--- config.mk ---
export PLATFORM = ihp-sg13g2
export DESIGN_NAME = gate_sweep_ctrl
export DESIGN_NICKNAME = d
export VERILOG_FILES = /design/src/rtl/gate_sweep_ctrl.sv
export SDC_FILE = /design/constraint.sdc
export NUM_CORES = 1
export LEC_CHECK = 0
export BUFFER_PORTS_ARGS = -buffer_cell sg13g2_buf_4
export CORE_MARGIN = 20
export CORE_UTILIZATION = 32
export CTS_BUF_LIST = sg13g2_buf_4 sg13g2_buf_8
export DETAILED_ROUTE_END_ITERATION = 8
export REMOVE_ABC_BUFFERS = 1
export SYNTH_ARGS = -nofsm -noshare
export SYNTH_HDL_FRONTEND = slang
export SYNTH_SLANG_ARGS = --single-unit
--- constraint.sdc ---
create_clock -name clk_i -period 1.66 [get_ports clk_i]
set_input_delay 0.083 -clock clk_i [delete_from_list [all_inputs] [get_ports clk_i]]
set_output_delay 0.083 -clock clk_i [all_outputs]
set_load 0.03 [all_outputs]
--- src/rtl/gate_sweep_ctrl.sv ---
// Sequencer that drives an AND-XOR gate through one or all sixteen input vectors,
// waits a settle time per vector, and checks each response against (a&b)^(c&d).
module gate_sweep_ctrl #(
    parameter int SETTLE_CYCLES = 2,
    parameter int ERR_W         = 5
) (
    input  logic             clk_i,
    input  logic             rst_n_i,
    input  logic             start_i,
    input  logic             mode_i,
    input  logic [3:0]       vec_in_i,
    input  logic             gate_q_i,
    output logic             gate_a_o,
    output logic             gate_b_o,
    output logic             gate_c_o,
    output logic             gate_d_o,
    output logic             busy_o,
    output logic             done_o,
    output logic             pass_o,
    output logic [ERR_W-1:0] err_count_o,
    output logic [3:0]       first_fail_vec_o,
    output logic             first_fail_valid_o
);

    localparam int CNT_W = (SETTLE_CYCLES < 2) ? 1 : $clog2(SETTLE_CYCLES + 1);
    localparam logic [CNT_W-1:0] SETTLE_LOAD = CNT_W'(SETTLE_CYCLES);

    typedef enum logic [1:0] {
        IDLE,
        SETTLE,
        SAMPLE,
        DONE
    } state_t;

    state_t           state_q, state_d;
    logic [3:0]       vec_q, vec_d;
    logic             mode_q, mode_d;
    logic [CNT_W-1:0] settleCnt_q, settleCnt_d;
    logic [3:0]       drive_q, drive_d;
    logic [ERR_W-1:0] errCount_q, errCount_d;
    logic             pass_q, pass_d;
    logic [3:0]       failVec_q, failVec_d;
    logic             failValid_q, failValid_d;

    logic expected;
    logic mismatch;

    assign expected = (vec_q[3] & vec_q[2]) ^ (vec_q[1] & vec_q[0]);
    assign mismatch = (gate_q_i != expected);

    always_ff @(posedge clk_i or negedge rst_n_i) begin
        if (!rst_n_i) begin
            state_q     <= IDLE;
            vec_q       <= '0;
            mode_q      <= 1'b0;
            settleCnt_q <= '0;
            drive_q     <= '0;
            errCount_q  <= '0;
            pass_q      <= 1'b0;
            failVec_q   <= '0;
            failValid_q <= 1'b0;
        end else begin
            state_q     <= state_d;
            vec_q       <= vec_d;
            mode_q      <= mode_d;
            settleCnt_q <= settleCnt_d;
            drive_q     <= drive_d;
            errCount_q  <= errCount_d;
            pass_q      <= pass_d;
            failVec_q   <= failVec_d;
            failValid_q <= failValid_d;
        end
    end

    // drive_d mirrors the vector that will be live next cycle, so the gate inputs
    // come straight from a flop and are zero outside SETTLE/SAMPLE.
    always_comb begin
        state_d     = state_q;
        vec_d       = vec_q;
        mode_d      = mode_q;
        settleCnt_d = settleCnt_q;
        drive_d     = drive_q;
        errCount_d  = errCount_q;
        pass_d      = pass_q;
        failVec_d   = failVec_q;
        failValid_d = failValid_q;

        case (state_q)
            IDLE: begin
                if (start_i) begin
                    vec_d       = mode_i ? vec_in_i : 4'h0;
                    mode_d      = mode_i;
                    errCount_d  = '0;
                    pass_d      = 1'b0;
                    failValid_d = 1'b0;
                    settleCnt_d = SETTLE_LOAD;
                    drive_d     = mode_i ? vec_in_i : 4'h0;
                    state_d     = SETTLE;
                end
            end
            SETTLE: begin
                if (settleCnt_q <= CNT_W'(1)) begin
                    state_d = SAMPLE;
                end else begin
                    settleCnt_d = settleCnt_q - CNT_W'(1);
                end
            end
            SAMPLE: begin
                if (mismatch) begin
                    if (errCount_q != {ERR_W{1'b1}}) begin
                        errCount_d = errCount_q + ERR_W'(1);
                    end
                    if (!failValid_q) begin
                        failVec_d   = vec_q;
                        failValid_d = 1'b1;
                    end
                end
                if (mode_q || (vec_q == 4'hF)) begin
                    drive_d = '0;
                    state_d = DONE;
                end else begin
                    vec_d       = vec_q + 4'd1;
                    drive_d     = vec_q + 4'd1;
                    settleCnt_d = SETTLE_LOAD;
                    state_d     = SETTLE;
                end
            end
            DONE: begin
                pass_d  = (errCount_q == '0);
                state_d = IDLE;
            end
            default: begin
                state_d = IDLE;
            end
        endcase
    end

    assign gate_a_o           = drive_q[3];
    assign gate_b_o           = drive_q[2];
    assign gate_c_o           = drive_q[1];
    assign gate_d_o           = drive_q[0];
    assign busy_o             = (state_q != IDLE);
    assign done_o             = (state_q == DONE);
    assign pass_o             = pass_q;
    assign err_count_o        = errCount_q;
    assign first_fail_vec_o   = failVec_q;
    assign first_fail_valid_o = failValid_q;

endmodule

==> results by group, run 1 <==
Outcome
  • Outcome: completed

Floorplan
  • Die area: 15890 sq um
  • Core area: between 7000 and 8000 sq um
  • # IOs: 26
  • Die Height: 126.1 um
  • Row cnt: 22
  • Starting Density: between 30% and 40%
  • DIE WIDTH: 126.1 um
  • N_taps: 0

Yosys
  • Synth warnings: 1
  • Post-Syn Area: 2370 sq um
  • Seq/Total Area, Yosys: 49.62%
  • Flops & latches, synth: 24
  • Synth Area per Inst: 15.80 sq um
  • Largest family of logic cells by synthesized area: simple AND/OR/NAND/NOR gates
  • Simple-gate share of the synthesized area: between 20% and 30%
  • XOR/XNOR Fraction of Synth Area: 4.288%
  • Gate Count Post-Synth: 150
  • Multiplexer share of the synthesized area: between 4 and 5%
  • Yosys cell types: 25
  • Complex-gate fraction of the synthesized area: 15.31%

Timing
  • Final hold vios: 0
  • Final Slew Violations: 0
  • Fin Hold WS: 84.72 ps
  • FMAX: approximately 800 MHz
  • Slew margin rel.: 87.07%
  • Setup slack after layout: just over 400 ps
  • Fin crit share: 75.13%
  • Sum Neg Setup Slack: 0 ps
  • RSZ-0062 raised after global routing: false
  • Clock Skews: 6.326 ps
  • # setup viols final: 0
  • Max-fanout violation count: 0
  • Min cycle time layout: roughly 1200 ps
  • Worst-Margin Slew: between 300 and 400 ps

Clock network
  • Cts bufs inserted: 5
  • Post_cts resized: 0
  • Setup bufs post-CTS: 0
  • Hold-fix buffer count after cts: 0
  • Clock latency at the later pin of the worst-skew pair: 190 ps
  • Clock buffer depth: 2
  • Root buffer cell: buf_4
  • CTS tree: built
  • CTS sink count: 24
  • Worst-path clk slew: 50 ps
  • Htree depth: 2

Finish
  • Non-Filler Instances: approximately 180
  • Area growth, synth to finish: 18.84%
  • Filler instances: 468
  • Share of cells above drive strength 1: 19.13%
  • Ant diodes: 0
  • Nets: 194
  • Commonest non-fill, non-tap cells in the layout: buf_4 (30), dfrbpq_1 (24), nor2_1 (17), a21oi_1 (17), o21ai_1 (13)
  • Most common cell after layout, fill and taps aside: buf_4

Place
  • Gpl congestion: 0.4731
  • Detailed Place HPWL: 3396 um
  • Placed cells: ~180
  • Setup slack at placement: 424.8 ps
  • IO buf count: 25

Setup path
  • CP arrival: 1320 ps
  • Crit Path Class: reg -> reg
  • Crit. End Element: flop
  • CP max FO: 6
  • Crit-path cells: and2_2 > xnor2_1 > xnor2_1 > nand2b_2 > mux2_1
  • Most frequent CP cell: xnor2_1
  • WP buf/inv: 0
  • CP peak stage delay: about 260 ps
  • Critical path required time: 1730 ps
  • Reg-to-reg slack, setup: approximately 410 ps
  • Worst setup SP type: flop
  • Critical path's top delay family: XOR/XNOR gates
  • Max stage delay cell, worst path: xnor2_1

Pwr
  • Worst VDD drop: between 3000 and 4000 uV
  • PwrDens: 863.6 nW/um^2
  • LEAKAGE: 279.5 nW
  • Overall power: 0.002432 W

GRT
  • Metal2 Use GR: 9.820%
  • Metal3 Use GR: under 10%
  • Gr busiest metal: Metal2
  • Overall global routing resource usage: 4.007%
  • Metal4 Resource Use GR: 0%
  • Largest net degree at the start of global routing: 9
  • Initial antenna violation count: 0
  • First-pass GRT wire length: 7128 um
  • Grt ovf: 0
  • Vias in the first global route: about 1200

Detailed routing
  • Routed vias/inst: about 5.9
  • Metal2 wire length: between 2000 and 2500 um
  • Detailed-route via count: approximately 1100
  • Remaining DRCs: 0
  • DR iter-0 viols: 63
  • Detail Route Antenna Nets: 0
  • Metal4 WL: 55 um
  • Drt pass-1 iters: 4
  • WL final: 4259 um
  • Routed wire per std cell: 23.27 um
  • Metal3 WL: 1871 um

Worst hold path
  • HP Class: in -> async

Flow run
  • Max_cap viols: 0
layout make-up:
| cell class | instances | area (sq um) | area share (%) |
|---|---|---|---|
| Inverter | 8 | 43.55 | 1.546 |
| Timing Repair Buffer | 33 | 422.8 | 15.01 |
| Clock buffer | 5 | 72.58 | 2.577 |
| Multi-Input combinational cell | 113 | 1101 | 39.11 |
| Sequential cell | 24 | 1176 | 41.75 |
synth_stat cells:
master / number / share of area [%]
a21o_1: 2 / 1.1
a21oi_1: 17 / 6.5
a22oi_1: 6 / 2.7
and2_1: 8 / 3.1
and2_2: 1 / 0.46
and3_1: 1 / 0.54
buf_1: 1 / 0.31
buf_2: 3 / 1.1
buf_4: 1 / 0.61
dfrbpq_1: 24 / 50
inv_1: 8 / 1.8
mux2_1: 4 / 3.1
mux2_2: 2 / 1.7
nand2_1: 12 / 3.7
nand2b_1: 5 / 1.9
nand2b_2: 1 / 0.61
nand3_1: 7 / 2.7
nor2_1: 17 / 5.2
nor2b_1: 4 / 1.5
nor3_1: 2 / 0.77
nor4_1: 2 / 0.92
o21ai_1: 13 / 5.0
or2_1: 2 / 0.77
xnor2_1: 6 / 3.7
xor2_1: 1 / 0.61
power by group:
group	switching, W	internal (W)
clock	0.000117	0.000111
sequential	0.000160	0.00111
combinational	0.000494	0.000439
total	0.000770	0.00166
routing by layer:
layer,part of all wire [%],vias to the layer above
Metal3,44,12
Metal2,54,476
Metal4,1.3,4
Metal1,-,595
Metal5,0.42,-
stage by stage:
stage	area, sq um	utilization [%]
CTS	2816	39.63
floorplan	2321	-
detailed placement	2743	38.61
finish	2816	39.63
global route	2816	39.63
global placement	2743	38.61
cell families (layout without fill, tap and decap cells):
family                    Yosys count  count (layout)
buffers and inverters              13              46
DFF                                24              24
and+or+nand+nor                    62              62
muxes                               6               6
AOI/OAI and AO/OA                  38              38
xor gates and xnor gates            7               7
flip-flops by register name (all words and copies together) (netlist names):
name and count:
settleCnt_q 2, vec_q 4, state_q 2, first_fail_valid_o 1, err_count_o 5, drive_q 4, mode_q 1, pass_o 1
first_fail_vec_o 4
path summary, 6_finish.rpt:
check	startpoint	end	depth (start not counted)
worst max-delay path	vec_q[3]	first_fail_vec_o[2]	5
min in group clk_i	mode_i	mode_q	2
worst min-delay path	rst_n_i	drive_q[1]	1
max in group asynchronous	rst_n_i	first_fail_valid_o	2
worst min register to register	first_fail_vec_o[1]	first_fail_vec_o[1]	2
worst max register to register	vec_q[3]	first_fail_vec_o[2]	5
Note: power is estimated with default switching activity, not from simulation.
==> run 2, diff against run 1 <==
Settings changed: ABC_AREA set to 1.
Clock period 1.66 ns to 1.3 ns, I/O delays scaled along.
==> results by group, run 2 <==
Yosys
  • Flops & latches, synth: 24 (unchanged)
  • Share of the synthesized area in the top cell type: 54.50% (+4.9 points)
  • Post-Syn Area: 2157 sq um (-9.0%)
  • Ys flop type: dfrbpq_1
  • Top post-synthesis cells by count: dfrbpq_1 (24), inv_1 (24), nand2_1 (22)
  • Gate Count Post-Synth: 145 (-3.3%)
  • Largest area contributor in the netlist: dfrbpq_1
  • Top cells by area, synth: dfrbpq_1 (54%), nand2_1 (7.4%), o21ai_1 (7.1%)
  • Seq/Total Area, Yosys: 54.50% (+4.9 points)
  • Synth Area per Inst: 14.88 sq um (-5.8%)
  • Yosys cell types: 17 (-32%)
  • Synth warnings: 1 (unchanged)

Timing
  • Final Slew Violations: 0 (unchanged)
  • Max-fanout violation count: 0 (unchanged)
  • Fin crit share: 83.58% (+8.5 points)
  • # setup viols final: 0 (unchanged)
  • RSZ-0062 raised after global routing: false
  • FMAX: 920.3 MHz (+15%)
  • Slew margin rel.: 91.47% (+4.4 points)
  • Sum Neg Setup Slack: 0 ps (unchanged)
  • Final hold vios: 0 (unchanged)
  • Worst-Margin Slew: 214.0 ps (-110.3 ps)
  • Min cycle time layout: 1087 ps (-160.6 ps)
  • Fin Hold WS: 83.20 ps (-1.518 ps)
  • Clock Skews: 1.665 ps (-4.661 ps)

Floorplan
  • # IOs: 26 (unchanged)
  • Starting Density: 33.31% (-0.045 points)
  • Row cnt: 21 (-4.5%)
  • Die Height: 122.1 um (-3.1%)
  • Die area: 14910 sq um (-6.2%)
  • DIE WIDTH: 122.1 um (-3.1%)
  • Core area: 6477 sq um (-8.8%)
  • N_taps: 0 (unchanged)

GRT
  • Grt ovf: 0 (unchanged)
  • Overall global routing resource usage: 3.834% (-0.17 points)
  • First-pass GRT wire length: 6228 um (-13%)
  • Largest net degree at the start of global routing: 9 (unchanged)
  • Initial antenna violation count: 0 (unchanged)
  • Vias in the first global route: 1052 (-10%)

Clock network
  • Root buffer cell: buf_4
  • Cts bufs inserted: 5 (unchanged)
  • Post_cts resized: 0 (unchanged)
  • CTS tree: built
  • Hold-fix buffer count after cts: 0 (unchanged)
  • Setup bufs post-CTS: 0 (unchanged)
  • Clock buffer depth: 2 (unchanged)
  • Htree depth: 2 (unchanged)
  • Worst-path clk slew: 40 ps (about the same)
  • Clock latency at the later pin of the worst-skew pair: 190 ps (about the same)
  • CTS sink count: 24 (unchanged)

Finish
  • Largest register FFs: 5 (unchanged)
  • Commonest non-fill, non-tap cells in the layout: buf_4 (30), inv_1 (24), dfrbpq_1 (24)
  • Nets: 191 (-1.5%)
  • Ant diodes: 0 (unchanged)
  • Most common cell after layout, fill and taps aside: buf_4
  • Share of cells above drive strength 1: 25.00% (+5.9 points)
  • Final Cell Area: 2629 sq um (-6.6%)
  • Area growth, synth to finish: 21.87%
  • Fin util: 40.59% (+0.96 points)

Pwr
  • Overall power: 0.002706 W (+11%)
  • LEAKAGE: 251.7 nW (-9.9%)
  • PwrDens: 1029 nW/um^2 (+19%)
  • Worst VDD drop: 9658 uV (+140%)

Detailed routing
  • Detailed-route via count: 1002 (-7.8%)
  • DR iter-0 viols: 32 (-49%)
  • Detail Route Antenna Nets: 0 (unchanged)
  • Routed wire per std cell: 20.72 um (-11%)
  • Drt pass-1 iters: 4 (unchanged)
  • Remaining DRCs: 0 (unchanged)
  • Routed vias/inst: 5.567 (-6.3%)
  • WL final: 3729 um (-12%)

Flow run
  • Max_cap viols: 0 (unchanged)

Setup path
  • Crit Path Class: reg -> reg
  • Critical path required time: 1370 ps (-360 ps)
  • CP max FO: 7 (+1)
  • Worst setup SP type: flop
  • Crit. End Element: flop
  • CP arrival: 1160 ps (-160 ps)

Worst hold path
  • HP Class: in -> async

Place
  • Detailed Place HPWL: 3012 um (-11%)
  • IO buf count: 25 (unchanged)
  • Placed Area: 2556 sq um (-6.8%)
  • Gpl congestion: 0.4729 (about the same)

Outcome
  • Outcome: completed
[run 2: through the flow]
step | setup slack, ps | std cells
after detailed placement | 231.6 | 175
after floorplan | 308.8 | 144
after global routing | 44.22 | 180
after global placement | 246.9 | 175
after CTS | 225.5 | 180
final | 213.4 | 180
[run 2: where the power goes]
part | total [W] | internal [W] | switching, W
clock | 0.000290 | 0.000142 | 0.000148
combinational | 0.000908 | 0.000357 | 0.000550
sequential | 0.00151 | 0.00140 | 0.000111
[run 2: critical path, cell delays in order, from the launching register on]
cell and delay (ps):
dfrbpq_1 200, inv_2 50, nor2_2 150, inv_1 160
buf_1 140, nor3_1 130, nand3_1 100, nand2_1 50
[run 2: layout make-up]
class	instances	area, sq um
multi-input combinational	94	827.4
sequential	24	1176
inverter	26	145.2
timing repair buffer	31	408.2
fill	422	3848
clock buffer	5	72.58
[run 2: cell families after synthesis]
logic type	Yosys count	synth area share, %
AOI/OAI and AO/OA	25	10.68
DFF	24	54.50
buffers and inverters	27	7.149
muxes	1	0.8410
and+or+nand+nor	68	26.83
[run 2: metal layers]
layer   part of all wire, %  GRT usage [%]  routed length (um)
Metal4                  1.3              0                  49
Metal2                   53          9.544                1980
Metal3                   46          6.188                1698
Metal5                    0              0                   0
[run 2: worst paths after layout]
check,from,endpoint,slack (ps),depth (start not counted)
max,state_q[1],err_count_o[2],210,7
min,rst_n_i,drive_q[0],80,1
max reg2reg,state_q[1],err_count_o[2],210,7
min reg2reg,drive_q[2],drive_q[2],300,2
max in group asynchronous,rst_n_i,settleCnt_q[1],840,3
min in group clk_i,mode_i,mode_q,90,2
==> run 3, diff against run 2 <==
Settings changed: ABC_AREA 1 to 0.
Clock period 1.3 ns to 1.1 ns, I/O delays scaled along.
==> results by group, run 3 (synthesis gave the netlist of run 1 again) <==
Setup path
  • Max stage delay cell, worst path: dfrbpq_1
  • Worst setup SP type: flop
  • Crit Path Class: reg -> reg
  • Worst Reg-to-Reg Cells: 6 (-1)
  • FF-to-FF End: first_fail_vec_o[3]
  • Crit. End Element: flop
  • Critical path required time: 1180 ps (-190 ps)
  • Reg-to-reg slack, setup: 100 ps (-120 ps)
  • CP arrival: 1080 ps (-80 ps)
  • RR Startpoint: vec_q[3]
  • Crit-path cells: and2_2 > xnor2_1 > buf_2 > xnor2_1 > nand2b_2 > mux2_1
  • CP max FO: 4 (-3)
  • CP peak stage delay: 180 ps (-20 ps)
  • Most frequent CP cell: xnor2_1

Pwr
  • Worst VDD drop: 6732 uV (-30%)
  • LEAKAGE: 274.9 nW (+9.2%)
  • Overall power: 0.003743 W (+38%)
  • PwrDens: 1292 nW/um^2 (+26%)

GRT
  • Overall global routing resource usage: 3.788% (-0.046 points)
  • Initial antenna violation count: 0 (unchanged)
  • Vias in the first global route: 1125 (+6.9%)
  • Largest net degree at the start of global routing: 9 (unchanged)
  • Grt ovf: 0 (unchanged)
  • First-pass GRT wire length: 6595 um (+5.9%)

Timing
  • Min cycle time layout: 1002 ps (-84.32 ps)
  • Fin crit share: 91.11% (+7.5 points)
  • Worst-Margin Slew: 231.3 ps (+17.34 ps)
  • RSZ-0062 raised after global routing: false
  • Max-fanout violation count: 0 (unchanged)
  • FMAX: 997.7 MHz (+8.4%)
  • Final hold vios: 0 (unchanged)
  • Slew margin rel.: 90.77% (-0.69 points)
  • Sum Neg Setup Slack: 0 ps (unchanged)
  • Final Slew Violations: 0 (unchanged)
  • Clock Skews: 3.118 ps (+1.452 ps)
  • # setup viols final: 0 (unchanged)

Detailed routing
  • Routed wire per std cell: 22.10 um (+6.7%)
  • Remaining DRCs: 0 (unchanged)
  • Detail Route Antenna Nets: 0 (unchanged)
  • Detailed-route via count: 1082 (+8.0%)
  • Routed vias/inst: 5.635 (+1.2%)
  • WL final: 4244 um (+14%)
  • DR iter-0 viols: 63 (+97%)
  • Drt pass-1 iters: 4 (unchanged)

Worst hold path
  • HP Class: in -> async

Clock network
  • Htree depth: 2 (unchanged)
  • Clock latency at the later pin of the worst-skew pair: 190 ps (about the same)
  • Root buffer cell: buf_4
  • Worst-path clk slew: 40 ps (about the same)
  • Clock buffer depth: 2 (unchanged)
  • CTS tree: built
  • Cts bufs inserted: 5 (unchanged)
  • Hold-fix buffer count after cts: 0 (unchanged)
  • CTS sink count: 24 (unchanged)

Floorplan
  • # IOs: 26 (unchanged)
  • Row cnt: 22 (+4.8%)
  • N_taps: 0 (unchanged)
  • Core area: 7105 sq um (+9.7%)
  • Die area: 15890 sq um (+6.6%)
  • DIE WIDTH: 126.1 um (+3.2%)
  • Starting Density: 33.35% (+0.045 points)
  • Die Height: 126.1 um (+3.2%)

Place
  • IO buf count: 25 (unchanged)
  • Detailed Place HPWL: 3388 um (+12%)
  • Gpl congestion: 0.4731 (about the same)
  • Placed Area: 2800 sq um (+9.5%)

Finish
  • Commonest non-fill, non-tap cells in the layout: buf_4 (30), dfrbpq_1 (23), a21oi_1 (17)
  • Largest register FFs: 5 (unchanged)
  • Ant diodes: 0 (unchanged)
  • Final Cell Area: 2896 sq um (+10%)
  • Most common cell after layout, fill and taps aside: buf_4
  • Area growth, synth to finish: 22.21%
  • Nets: 203 (+6.3%)
  • Share of cells above drive strength 1: 20.31% (-4.7 points)
  • Fin util: 40.76% (+0.17 points)

Outcome
  • Outcome: completed

Flow run
  • Max_cap viols: 0 (unchanged)
## run 3: changes by cell type in the layout (fill, tap and decap cells not counted), sizes merged, moves of 6 or more
cell / previous run / this run
inv: 26 / 8
a21oi: 7 / 17
and2: 2 / 9
buf: 36 / 47
a22oi: 0 / 6
xnor2: 0 / 6
nand2: 31 / 12
## run 3: worst max-delay path, delay by kind of cell (launching register included)
kind | cells | cell delay (ps)
mux | 1 | 150
flops | 1 | 180
simple gates | 2 | 250
buf+inv | 1 | 110
xor+xnor | 2 | 200
## run 3: area by class of cell
| class | instances | area [sq um] |
|---|---|---|
| clock buffer | 5 | 72.58 |
| inverter | 8 | 43.55 |
| timing repair buffer | 42 | 488.1 |
| sequential | 24 | 1178 |
| fill | 462 | 4209 |
| multi-input combinational | 113 | 1114 |
## run 3: repair_timing
| action | 4_1_cts | 5_1_grt |
|---|---|---|
| hold endpoints to repair | 0 | 0 |
| endpoints found under the setup margin | 0 | 16 |
| setup buffers | 0 | 1 |
| resized for setup | 0 | 4 |
## run 3: report_power, final
| group | internal (W) | switching [W] |
|---|---|---|
| combinational | 0.000721 | 0.000800 |
| clock | 0.000168 | 0.000179 |
| sequential | 0.00168 | 0.000196 |
| total | 0.00257 | 0.00117 |
## run 3: metal layers
layer | up-vias | routed length [um] | track usage (%)
Metal2 | 451 | 2238 | 9.251
Metal1 | 614 | - | -
Metal5 | - | 0 | 0
Metal3 | 17 | 1929 | 6.219
Metal4 | 0 | 76 | 0.05988
## run 3: worst max-delay path by stage
stage | start | end | depth (start not counted)
6_report | vec_q[3] | first_fail_vec_o[3] | 6
5_1_grt | vec_q[0] | vec_q[1] | 5
4_1_cts | vec_q[3] | first_fail_vec_o[3] | 5
3_5_place_dp | vec_q[3] | first_fail_vec_o[3] | 5
3_3_place_gp | state_q[1] | err_count_o[2] | 5
2_1_floorplan | vec_q[3] | first_fail_vec_o[2] | 5
## run 3: through the flow
stage	std cells	worst slack (ps)	hold WS, ps
floorplan	145	3.396	152.0
global placement	186	82.98	263.3
CTS	191	58.53	56.34
global route	192	43.53	49.34
detailed placement	186	70.86	261.0
finish	192	97.74	59.32
